[src/rtl/lattice_bram_scheduler.sv]
// Shares the lattice BRAM port between display reads and physics accesses; runs one physics step per frame.
// Latency: grant in cycle N -> BRAM port registers in N+1 -> read data/valid on the owner's outputs in N+1+READ_LATENCY.
// Backpressure: the display is never stalled; physics sees ready only while a step runs and the display is idle.
module lattice_bram_scheduler #(
    parameter int BRAM_DEPTH   = 31570,
    parameter int DATA_W       = 72,
    parameter int READ_LATENCY = 2,
    parameter int ADDR_W       = $clog2(BRAM_DEPTH)
) (
    input  logic              pixel_clk_in,
    input  logic              rst_in,
    input  logic              enable_in,
    input  logic              new_frame_in,
    output logic              step_start_out,
    input  logic              step_done_in,
    output logic              step_busy_out,
    output logic [15:0]       step_count_out,
    output logic              overrun_out,
    input  logic              clear_overrun_in,
    input  logic              disp_active_in,
    input  logic [ADDR_W-1:0] disp_addr_in,
    output logic              disp_valid_out,
    output logic [DATA_W-1:0] disp_data_out,
    input  logic              phys_req_valid_in,
    output logic              phys_req_ready_out,
    input  logic              phys_req_we_in,
    input  logic [ADDR_W-1:0] phys_req_addr_in,
    input  logic [DATA_W-1:0] phys_req_wdata_in,
    output logic              phys_rsp_valid_out,
    output logic [DATA_W-1:0] phys_rsp_data_out,
    output logic [ADDR_W-1:0] bram_addr_out,
    output logic              bram_we_out,
    output logic [DATA_W-1:0] bram_din_out,
    input  logic [DATA_W-1:0] bram_dout_in
);

    typedef enum logic {S_IDLE = 1'b0, S_RUN = 1'b1} state_t;

    state_t            r_state;
    state_t            w_state_nxt;
    logic              r_pending;
    logic              w_pending_nxt;
    logic              w_start;
    logic              w_count_inc;
    logic              w_ovr_set;
    logic              w_frame_ok;
    logic              r_step_start;
    logic [15:0]       r_step_count;
    logic              r_overrun;

    logic              w_phys_rdy;
    logic              w_phys_go;
    logic              w_rd_go;
    logic [ADDR_W-1:0] r_bram_addr;
    logic              r_bram_we;
    logic [DATA_W-1:0] r_bram_din;
    // Slot k describes the read issued k+1 cycles ago; owner bit 1 = physics.
    logic [READ_LATENCY:0] r_tag_vld;
    logic [READ_LATENCY:0] r_tag_phys;

    // A frame only counts when new steps are permitted.
    assign w_frame_ok = new_frame_in && enable_in;

    // Step FSM state register.
    always_ff @(posedge pixel_clk_in or negedge rst_in) begin
        if (!rst_in) r_state <= S_IDLE;
        else         r_state <= w_state_nxt;
    end

    // Next state: leave RUN only when a step finishes with nothing waiting to launch.
    always_comb begin
        w_state_nxt = r_state;
        case (r_state)
            S_IDLE:  if (w_frame_ok) w_state_nxt = S_RUN;
            S_RUN:   if (step_done_in && !(r_pending && enable_in) && !w_frame_ok) w_state_nxt = S_IDLE;
            default: w_state_nxt = S_IDLE;
        endcase
    end

    // FSM outputs: done is handled before a coincident frame, so that frame relaunches instead of overrunning.
    always_comb begin
        w_start       = 1'b0;
        w_count_inc   = 1'b0;
        w_ovr_set     = 1'b0;
        w_pending_nxt = r_pending;
        case (r_state)
            S_IDLE: begin
                w_start       = w_frame_ok;
                w_pending_nxt = 1'b0;
            end
            S_RUN: begin
                if (step_done_in) begin
                    w_count_inc = 1'b1;
                    if (r_pending && enable_in) begin
                        w_start       = 1'b1;
                        w_pending_nxt = w_frame_ok;
                    end else begin
                        w_start       = w_frame_ok;
                        w_pending_nxt = 1'b0;
                    end
                end else if (w_frame_ok) begin
                    w_ovr_set     = r_pending;
                    w_pending_nxt = 1'b1;
                end
            end
            default: w_pending_nxt = 1'b0;
        endcase
    end

    // Step bookkeeping registers; a new overrun beats a simultaneous clear.
    always_ff @(posedge pixel_clk_in or negedge rst_in) begin
        if (!rst_in) begin
            r_pending    <= 1'b0;
            r_step_start <= 1'b0;
            r_step_count <= '0;
            r_overrun    <= 1'b0;
        end else begin
            r_pending    <= w_pending_nxt;
            r_step_start <= w_start;
            if (w_count_inc) r_step_count <= r_step_count + 16'd1;
            if (w_ovr_set)             r_overrun <= 1'b1;
            else if (clear_overrun_in) r_overrun <= 1'b0;
        end
    end

    assign step_start_out = r_step_start;
    assign step_busy_out  = (r_state == S_RUN);
    assign step_count_out = r_step_count;
    assign overrun_out    = r_overrun;

    // Display owns the port whenever it asks; physics fills otherwise-idle cycles during a step.
    assign w_phys_rdy         = (r_state == S_RUN) && !disp_active_in;
    assign w_phys_go          = phys_req_valid_in && w_phys_rdy;
    assign w_rd_go            = disp_active_in || (w_phys_go && !phys_req_we_in);
    assign phys_req_ready_out = w_phys_rdy;

    // Registered BRAM port; address and data hold when nobody uses the port.
    always_ff @(posedge pixel_clk_in or negedge rst_in) begin
        if (!rst_in) begin
            r_bram_addr <= '0;
            r_bram_we   <= 1'b0;
            r_bram_din  <= '0;
        end else begin
            r_bram_we <= w_phys_go && phys_req_we_in;
            if (disp_active_in) begin
                r_bram_addr <= disp_addr_in;
            end else if (w_phys_go) begin
                r_bram_addr <= phys_req_addr_in;
                r_bram_din  <= phys_req_wdata_in;
            end
        end
    end

    assign bram_addr_out = r_bram_addr;
    assign bram_we_out   = r_bram_we;
    assign bram_din_out  = r_bram_din;

    // Read tags travel alongside the BRAM pipeline so each result returns only to its requester.
    always_ff @(posedge pixel_clk_in or negedge rst_in) begin
        if (!rst_in) begin
            r_tag_vld  <= '0;
            r_tag_phys <= '0;
        end else begin
            r_tag_vld  <= {r_tag_vld[READ_LATENCY-1:0], w_rd_go};
            r_tag_phys <= {r_tag_phys[READ_LATENCY-1:0], !disp_active_in};
        end
    end

    // The BRAM output register supplies the data; it is gated so idle outputs read as zero.
    assign disp_valid_out     = r_tag_vld[READ_LATENCY] && !r_tag_phys[READ_LATENCY];
    assign phys_rsp_valid_out = r_tag_vld[READ_LATENCY] &&  r_tag_phys[READ_LATENCY];
    assign disp_data_out      = disp_valid_out     ? bram_dout_in : '0;
    assign phys_rsp_data_out  = phys_rsp_valid_out ? bram_dout_in : '0;

endmodule

[config.mk]
export PLATFORM = ihp-sg13g2
export DESIGN_NAME = lattice_bram_scheduler
export DESIGN_NICKNAME = d
export VERILOG_FILES = /design/src/rtl/lattice_bram_scheduler.sv
export SDC_FILE = /design/constraint.sdc
export NUM_CORES = 1
export LEC_CHECK = 0
export BUFFER_PORTS_ARGS = -buffer_cell sg13g2_buf_4
export CELL_PAD_IN_SITES_DETAIL_PLACEMENT = 0
export CELL_PAD_IN_SITES_GLOBAL_PLACEMENT = 1
export CORE_ASPECT_RATIO = 1.25
export CORE_MARGIN = 24
export CORE_UTILIZATION = 32
export DETAILED_ROUTE_END_ITERATION = 8
export MAX_ROUTING_LAYER = Metal4
export PLACE_DENSITY = 0.8
export SLEW_MARGIN = 20
export SYNTH_ARGS = -nofsm -noshare
export SYNTH_HDL_FRONTEND = slang
export SYNTH_SLANG_ARGS = --single-unit
[constraint.sdc]
create_clock -name pixel_clk_in -period 1.6 [get_ports pixel_clk_in]
set_input_delay 0.32 -clock pixel_clk_in [delete_from_list [all_inputs] [get_ports pixel_clk_in]]
set_output_delay 0.32 -clock pixel_clk_in [all_outputs]
set_load 0.05 [all_outputs]
==> out/qor.yml, run 1 <==
run_status:
  status: "finished, violations left"
  violations: "max-fanout violations"
timing:
  finalSetupTns_ps: 0
  fin_skew_ps: 2.23
  finalSetupViolations: 0
  hold_ws_ps: 116
  worst_pin_slew_ps: 250
  rsz0062_at_grt: "yes"
  timing.final.crit_share_pct: 95.4
  fin_crit_ps: 1530
  drv_fanout: 1
  finalHoldViolations: 0
  slew_headroom_pct: 90.0
  maxSlewViolCount: 0
  fmax_mhz: 655
grt:
  grt_pass1_vias: 5759
  grt_pass1_wl_mm: 51.9
  antenna_found_initial: 0
  grt_usage_pct: 13.6
  grt_max_degree: 17
  overflow: 0
synthesis:
  synth_nets: 654
  yosysTopAreaCell: "dfrbpq_1"
  ys_ff_latch: 114
  synthTopCellsByCount: "and2_1 (148), dfrbpq_1 (114), mux2_1 (72)"
  synth_seq_area_share_pct: 57.9
  synthTopCellsByArea: "dfrbpq_1 (58%), and2_1 (14%), mux2_1 (14%)"
  syn_avg_cell_area_um2: 20.5
  ys_warn_count: 1
  synth.distinct_cells: 23
  synth_top_area_share_pct: 57.9
  dominantRegCellSynth: "dfrbpq_1"
  syn-cell-area_um2: 9640
  synth_cells: 471
  synth_most_common_cell: "and2_1"
min_path:
  min_path_type: "primary input to register"
clock_network:
  clk_latency_ps: 360
  cts_buffer_depth: 3
  cts_tree: "done"
  path_clk_slew_ps: 20
  clock-sinks: 114
  htree_num_levels: 5
  cts_root_buffer: "buf_8"
  cts_made_buffers: 49
setup_path:
  startpoint_type: "register"
  cpLargestDelayFamily: "buffers and inverters"
  critPathArrivalTime_ps: 1210
  crit_path_top_delay_cell: "dfrbpq_1"
  worst-path-buf-inv: 4
  cp_cell_sequence: "nor2b_2 > buf_2 > buf_2 > buf_1 > and2_1 > buf_4"
  reg2reg_setup_slack_ps: 340
  crit_fanout: 4
  critPathKind: "register to primary output"
  crit_path_max_incr_delay_ps: 180
  required_ps: 1280
  cp_common_cell: "buf_2"
  cp-end-kind: "primary output"
power:
  power_density_nw_per_um2: 661
  vdd_drop_max_uv: 13100
  power_uw: 11900
  p_leak_uw: 0.914
final_layout:
  diodes: 0
  area_growth_pct: 86.7
  drive_gt1_share_pct: 51.7
  fin_util_pct: 61.4
  final_nets: 1185
place:
  io_buffers: 436
  gp_congestion: 0.881
  post-dp-hpwl_mm: 32.7
detailed_routing:
  via_per_inst: 5.11
  drt_iter0_drc: 277
  drtAntennaViolNets: 0
  routed_wl_mm: 37.4
  dr_wl_metal4_um: 273
  wire_per_inst_um: 36.9
  metal3WireLength_mm: 19.0
  metal2_length_mm: 18.2
  drc_errors: 0
  drt_pass1_iterations: 4
  vias: 5180
floorplanning:
  num_rows: 50
  dieArea_um2: 49200
  die_h_um: 242
  taps: 0
  design.core.area_um2: 29300
  die_x_um: 203
  io_pins: 437
  start_util_pct: 32.9
flow_run:
  drv_cap: 0
[cells in the final DEF (no fill, tap or decap)]
| master | instances |
|---|---|
| buf_4 | 429 |
| and2_1 | 147 |
| dfrbpq_1 | 114 |
| mux2_1 | 72 |
| buf_8 | 51 |
| buf_1 | 42 |
| inv_1 | 33 |
| buf_2 | 23 |
| o21ai_1 | 19 |
| a22oi_1 | 16 |
| buf_16 | 16 |
| xnor2_1 | 13 |
| nand2_1 | 11 |
| nand4_1 | 6 |
| nand3_1 | 6 |
| nor2_1 | 3 |
| xor2_1 | 3 |
| nor2b_2 | 2 |
| a21oi_1 | 2 |
| nor4_2 | 2 |
| and2_2 | 1 |
| and4_1 | 1 |
| nor3_1 | 1 |
| nand2b_1 | 1 |
[final timing paths]
kind | startpoint | end | depth (start not counted)
max | r_tag_vld[2]$_DFF_PN0_ | disp_data_out[5] | 6
min | phys_req_we_in | bram_we_out$_DFF_PN0_ | 2
max reg2reg | step_busy_out$_DFF_PN0_ | bram_din_out[39]$_DFFE_PN0P_ | 5
min reg2reg | r_tag_vld[1]$_DFF_PN0_ | r_tag_vld[2]$_DFF_PN0_ | 0
max in group asynchronous | rst_in | bram_din_out[46]$_DFFE_PN0P_ | 4
min in group asynchronous | rst_in | step_count_out[5]$_DFFE_PN0P_ | 1
[per-layer routing]
layer	part of all wire (%)	global-route usage, %
Metal2	49	21.8
Metal3	51	17.7
Metal4	0.73	0.117
Metal5	0	-
[what timing repair did]
| action | 4_1_cts | 5_1_grt |
|---|---|---|
| hold buffers | 0 | 0 |
| gates resized for setup | 11 | 26 |
| pin swaps | 0 | 1 |
| setup buffers | 3 | 2 |
| hold endpoints to repair | 0 | 0 |
| setup endpoints to repair | 84 | 80 |
[layout make-up]
cell class                 instances  area, um2
fill                            1455      11300
timing repair buffer             512       7170
sequential                       114       5580
multi-input combinational        306       3570
clock buffer                      49       1500
inverter                          19        103
clock inverter                    14       76.2
[kinds of logic after synthesis]
| group | share of synthesized area (%) |
|---|---|
| flops | 57.9 |
| compound gates | 3.78 |
| simple gates | 17.2 |
| xor+xnor | 2.41 |
| mux | 13.5 |
| buf+inv | 5.14 |
[state kept, by name, summed over array words and instances, names as in the netlist, 3 cells and up]
register        cells
r_tag_vld           3
r_tag_phys          3
bram_din_out       72
bram_addr_out      15
step_count_out     16
[metrics by stage]
stage          std cells  worst slack (ps)  cell area [um2]
2_1_floorplan        471               178             9650
3_3_place_gp         943               272            16200
3_5_place_dp         946               264            16200
4_1_cts             1012              19.8            17800
5_1_grt             1014             -17.5            18000
6_report            1014              73.3            18000
[power by group]
group          switching (uW)  internal (uW)  total (uW)
clock network            1140           2980        4120
registers                 244           4550        4790
logic                    1750           1240        2990
(Power assumes the default switching activity.)
==> run 2: changes to the inputs <==
--- a/config.mk
+++ b/config.mk
@@ -14,6 +14,7 @@
 export DETAILED_ROUTE_END_ITERATION = 8
 export MAX_ROUTING_LAYER = Metal4
 export PLACE_DENSITY = 0.8
+export RECOVER_POWER = 50
 export SLEW_MARGIN = 20
 export SYNTH_ARGS = -nofsm -noshare
 export SYNTH_HDL_FRONTEND = slang
==> run 2 against run 1 <==
  * The run still ends with max-fanout violations unresolved
  * Wire length about the same
  * Critical path depth did not move
  * Register-to-register slack worse by 60 ps
  * Maximum frequency is 0.11% higher
  * Count of clock-buffer cells in the layout is the same
  * Non-clock buffer count did not move
  * Cell count unchanged
  * Largest cell class unchanged
  * Largest power group unchanged
==> out/qor.yml, run 2 (synthesized netlist as in run 1, its figures left out) <==
final_layout:
  postLayoutCellArea_um2: 17200
  stdcell_count: 1014
  final_nets: 1185
  drive_gt1_share_pct: 40.9
  diodes: 0
  area_growth_pct: 78.8
  mostFrequentLayoutCell: "buf_4"
  fillers: 1532
  largest_reg_flops: 72
  final_cell_mix: "buf_4 (329), buf_1 (149), and2_1 (147), dfrbpq_1 (114), mux2_1 (72)"
setup_path:
  r2r_start: "step_busy_out$_DFF_PN0_"
  critical_path.endpoint: "disp_data_out[5]"
  cp-end-kind: "primary output"
  critPathKind: "register to primary output"
  startpoint_type: "register"
  required_ps: 1280
  crit_fanout: 4
  ff2ff_path_depth: 4
  cp_common_cell: "buf_2"
  cp_cell_sequence: "nor2b_2 > buf_2 > buf_2 > buf_1 > and2_1 > buf_4"
  crit_path_max_incr_delay_ps: 180
  critPathArrivalTime_ps: 1210
  reg2reg_setup_slack_ps: 280
  worstSetupStartpoint: "r_tag_vld[2]$_DFF_PN0_"
  worst_r2r_endpoint: "step_count_out[15]$_DFFE_PN0P_"
  crit_path_top_delay_cell: "dfrbpq_1"
timing:
  finalSetupViolations: 0
  fin_crit_ps: 1530
  maxSlewViolCount: 0
  finalSetupTns_ps: 0
  rsz0062_at_grt: "yes"
  timing.final.crit_share_pct: 95.3
  setup_ws_ps: 75.0
  worst_pin_slew_ps: 432
  finalHoldViolations: 0
  fmax_mhz: 656
  slew_headroom_pct: 82.8
  drv_fanout: 1
  hold_ws_ps: 117
  fin_skew_ps: 2.21
clock_network:
  htree_num_levels: 5
  hold_buffers: 0
  cts_made_buffers: 49
  cts_tree: "done"
  clk_latency_ps: 360
  cts_buffer_depth: 3
  cts_root_buffer: "buf_8"
  path_clk_slew_ps: 20
  clock-sinks: 114
detailed_routing:
  dr_wl_metal4_um: 468
  top_layer_used: "Metal4"
  via_per_inst: 5.13
  drc_errors: 0
  metal2_length_mm: 17.9
  drtAntennaViolNets: 0
  wire_per_inst_um: 36.9
  metal3WireLength_mm: 19.0
  vias: 5201
  drt_iter0_drc: 280
  routed_wl_mm: 37.4
  drt_pass1_iterations: 4
floorplanning:
  io_pins: 437
  die_h_um: 242
  num_rows: 50
  dieArea_um2: 49200
  die_x_um: 203
  design.core.area_um2: 29300
  taps: 0
  start_util_pct: 32.9
power:
  power_density_nw_per_um2: 669
  vdd_drop_max_uv: 8110
  p_leak_uw: 0.935
place:
  post-dp-hpwl_mm: 32.7
  dp.cells: 946
  io_buffers: 436
  gp_congestion: 0.881
  placed_cell_area_um2: 16200
  place_ws_ps: 264
grt:
  grt_max_degree: 17
  antenna_found_initial: 0
  grt_usage_pct: 13.6
  grt_pass1_vias: 5759
  overflow: 0
  grt_pass1_wl_mm: 51.9
min_path:
  min_path_type: "primary input to register"
run_status:
  status: "finished, violations left"
  violations: "max-fanout violations"
flow_run:
  drv_cap: 0
run 2: how the worst min path moves through the flow:
stage | cells past startpoint | endpoint | startpoint | slack, ps
floorplan | 0 | r_tag_phys[1]$_DFF_PN0_ | r_tag_phys[0]$_DFF_PN0_ | 180
global placement | 0 | r_tag_phys[1]$_DFF_PN0_ | r_tag_phys[0]$_DFF_PN0_ | 190
detailed placement | 0 | r_tag_vld[2]$_DFF_PN0_ | r_tag_vld[1]$_DFF_PN0_ | 180
CTS | 2 | bram_we_out$_DFF_PN0_ | phys_req_we_in | 110
global route | 2 | bram_we_out$_DFF_PN0_ | phys_req_we_in | 100
finish | 2 | bram_we_out$_DFF_PN0_ | phys_req_we_in | 120
run 2: cell type report:
class	count	area [um2]	share of cell area, %
Clock inverter	14	76.2	0.442
Clock buffer	49	1500	8.73
Inverter	19	103	0.600
Multi-Input combinational cell	306	3560	20.6
Timing Repair Buffer	512	6410	37.2
Sequential cell	114	5580	32.4
run 2: critical path, delay by kind of cell (launching register included):
kind	cells	cell delay, ps
buffers and inverters	4	420
AND/OR/NAND/NOR	2	230
flip-flops	1	180
run 2: repair_timing:
item                       in CTS  in global routing
setup endpoints to repair      84                 80
gates resized for setup        11                 26
pin swaps                       0                  1
setup buffers                   3                  2
run 2: per-layer routing:
metal | up-vias | GRT usage [%]
Metal4 | 0 | 0.117
Metal5 | - | -
Metal2 | 2417 | 21.8
Metal3 | 53 | 17.7
Metal1 | 2731 | -
run 2: stage by stage:
stage	util (%)	power [uW]
floorplan	-	6370
global placement	55.2	7750
detailed placement	55.3	7800
CTS	60.9	12000
global route	58.8	11900
finish	58.8	11500
run 2: where the power goes:
group	switching [uW]	total (uW)	internal (uW)
logic	1750	2660	913
registers	217	4760	4550
clock network	1130	4110	2980
total	3100	11500	8440
==> run 3: changes to the inputs <==
--- a/config.mk
+++ b/config.mk
@@ -8,9 +8,10 @@
 export BUFFER_PORTS_ARGS = -buffer_cell sg13g2_buf_4
 export CELL_PAD_IN_SITES_DETAIL_PLACEMENT = 0
 export CELL_PAD_IN_SITES_GLOBAL_PLACEMENT = 1
-export CORE_ASPECT_RATIO = 1.25
+export CORE_ASPECT_RATIO = 0.8
 export CORE_MARGIN = 24
 export CORE_UTILIZATION = 32
+export CTS_BUF_LIST = sg13g2_buf_16
 export DETAILED_ROUTE_END_ITERATION = 8
 export MAX_ROUTING_LAYER = Metal4
 export PLACE_DENSITY = 0.8
==> run 3 against run 2 <==
  * The run still ends with max-fanout violations unresolved
  * Flip-flop and latch count unchanged
  * Sequential share of layout area decreased by 0.76 points
  * Wire length decreased by 0.44%
  * Power rose by 15%
  * Global-route usage is 0.24 points lower
  * Critical path type unchanged
==> out/qor.yml, run 3 (synthesized netlist as in run 1, its figures left out) <==
detailed_routing:
  drt_iter0_drc: 205
  dr_wl_metal4_um: 251
  metal2_length_mm: 16.9
  drt_pass1_iterations: 4
  via_per_inst: 5.10
  drtAntennaViolNets: 0
  wire_per_inst_um: 37.0
  vias: 5133
  routed_wl_mm: 37.3
  drc_errors: 0
  metal3WireLength_mm: 20.1
timing:
  fin_crit_ps: 1490
  worst_pin_slew_ps: 294
  maxSlewViolCount: 0
  setup_ws_ps: 107
  timing.final.crit_share_pct: 93.3
  drv_fanout: 1
  fmax_mhz: 670
  fin_skew_ps: 9.36
  finalHoldViolations: 0
  slew_headroom_pct: 88.3
  finalSetupViolations: 0
clock_network:
  htree_num_levels: 5
  hold_buffers: 0
  cts_buffer_depth: 3
  clk_latency_ps: 290
  path_clk_slew_ps: 20
  cts_tree: "done"
  cts_made_buffers: 49
  clock-sinks: 114
  cts_root_buffer: "buf_16"
grt:
  overflow: 0
  antenna_found_initial: 0
  grt_max_degree: 17
  grt_usage_pct: 13.4
  grt_pass1_vias: 5728
  grt_pass1_wl_mm: 51.3
power:
  power_density_nw_per_um2: 749
  vdd_drop_max_uv: 8940
  p_leak_uw: 0.936
min_path:
  hold_start: "r_tag_vld[1]$_DFF_PN0_"
  holdPathEnd: "r_tag_vld[2]$_DFF_PN0_"
  hold_depth: 0
  min_path_type: "register to register"
final_layout:
  largest_reg_flops: 72
  mostFrequentLayoutCell: "buf_4"
  fin_util_pct: 60.2
  area_growth_pct: 83.0
  final_cell_mix: "buf_4 (332), buf_1 (156), and2_1 (148), dfrbpq_1 (114), mux2_1 (72)"
  drive_gt1_share_pct: 39.8
  fillers: 1455
  diodes: 0
  final_nets: 1177
  stdcell_count: 1006
run_status:
  violations: "max-fanout violations"
  status: "finished, violations left"
floorplanning:
  num_rows: 40
  dieArea_um2: 49200
  die_h_um: 203
  design.core.area_um2: 29300
  die_x_um: 242
  start_util_pct: 32.9
  taps: 0
  io_pins: 437
setup_path:
  crit_fanout: 8
  worst_r2r_endpoint: "bram_din_out[23]$_DFFE_PN0P_"
  cp-end-kind: "primary output"
  critPathKind: "register to primary output"
  startpoint_type: "register"
  reg2reg_setup_slack_ps: 180
  r2r_start: "step_busy_out$_DFF_PN0_"
  required_ps: 1280
  ff2ff_path_depth: 5
  critPathArrivalTime_ps: 1170
flow_run:
  drv_cap: 0
place:
  gp_congestion: 0.877
  post-dp-hpwl_mm: 32.4
  place_ws_ps: 200
  dp.cells: 942
  io_buffers: 436
[run 3: cell types whose count changed in the layout (fill, tap and decap cells not counted), sizes merged]
cell  change
buf       -8
[run 3: area by class of cell]
type	count	area, um2	area share, %
flip-flops and latches	114	5580	31.6
clock inverters	14	76.2	0.432
multi-input cells	306	3570	20.2
repair buffers	504	6100	34.5
clock buffers	49	2220	12.6
inverters	19	103	0.586
[run 3: routing by layer]
metal   share of wire (%)  GRT usage, %  vias to the layer above
Metal5                  0             -                        -
Metal3                 54          18.5                       47
Metal2                 45          20.4                     2370
Metal1                  -             -                     2716
Metal4               0.67             0                        0
[run 3: metrics by stage]
step	setup TNS, ps	power (uW)	area, um2	hold WS, ps
CTS	0	13700	18400	183
finish	0	13200	17600	190
floorplan	0	6370	9650	184
detailed placement	0	7780	16100	184
global route	-9.87	13600	17600	174
global placement	0	7750	16100	186
[run 3: worst max path at each step]
stage,startpoint,to,slack [ps],cells after the start
6_report,r_tag_phys[2]$_DFF_PN0_,phys_rsp_data_out[42],110,5
5_1_grt,r_tag_phys[2]$_DFF_PN0_,phys_rsp_data_out[42],-4,5
4_1_cts,r_tag_vld[2]$_DFF_PN0_,disp_data_out[45],30,5
3_5_place_dp,disp_active_in,bram_din_out[70]$_DFFE_PN0P_,200,6
3_3_place_gp,disp_active_in,bram_din_out[64]$_DFFE_PN0P_,230,6
2_1_floorplan,step_busy_out$_DFF_PN0_,bram_din_out[42]$_DFFE_PN0P_,180,7
[run 3: timing repair]
| action | in CTS | in global routing |
|---|---|---|
| resized for setup | 3 | 13 |
| endpoints found under the setup margin | 54 | 73 |
| setup buffers | 0 | 1 |
[run 3: worst max-delay path, stage by stage (launching register included)]
cell and delay [ps]:
dfrbpq_1 180, and2_1 160, buf_2 140, buf_1 150, and2_1 120, buf_4 130
[run 3: where the power goes]
group          internal [uW]  switching, uW
Sequential              4550            230
Clock                   4450           1380
Combinational            872           1740
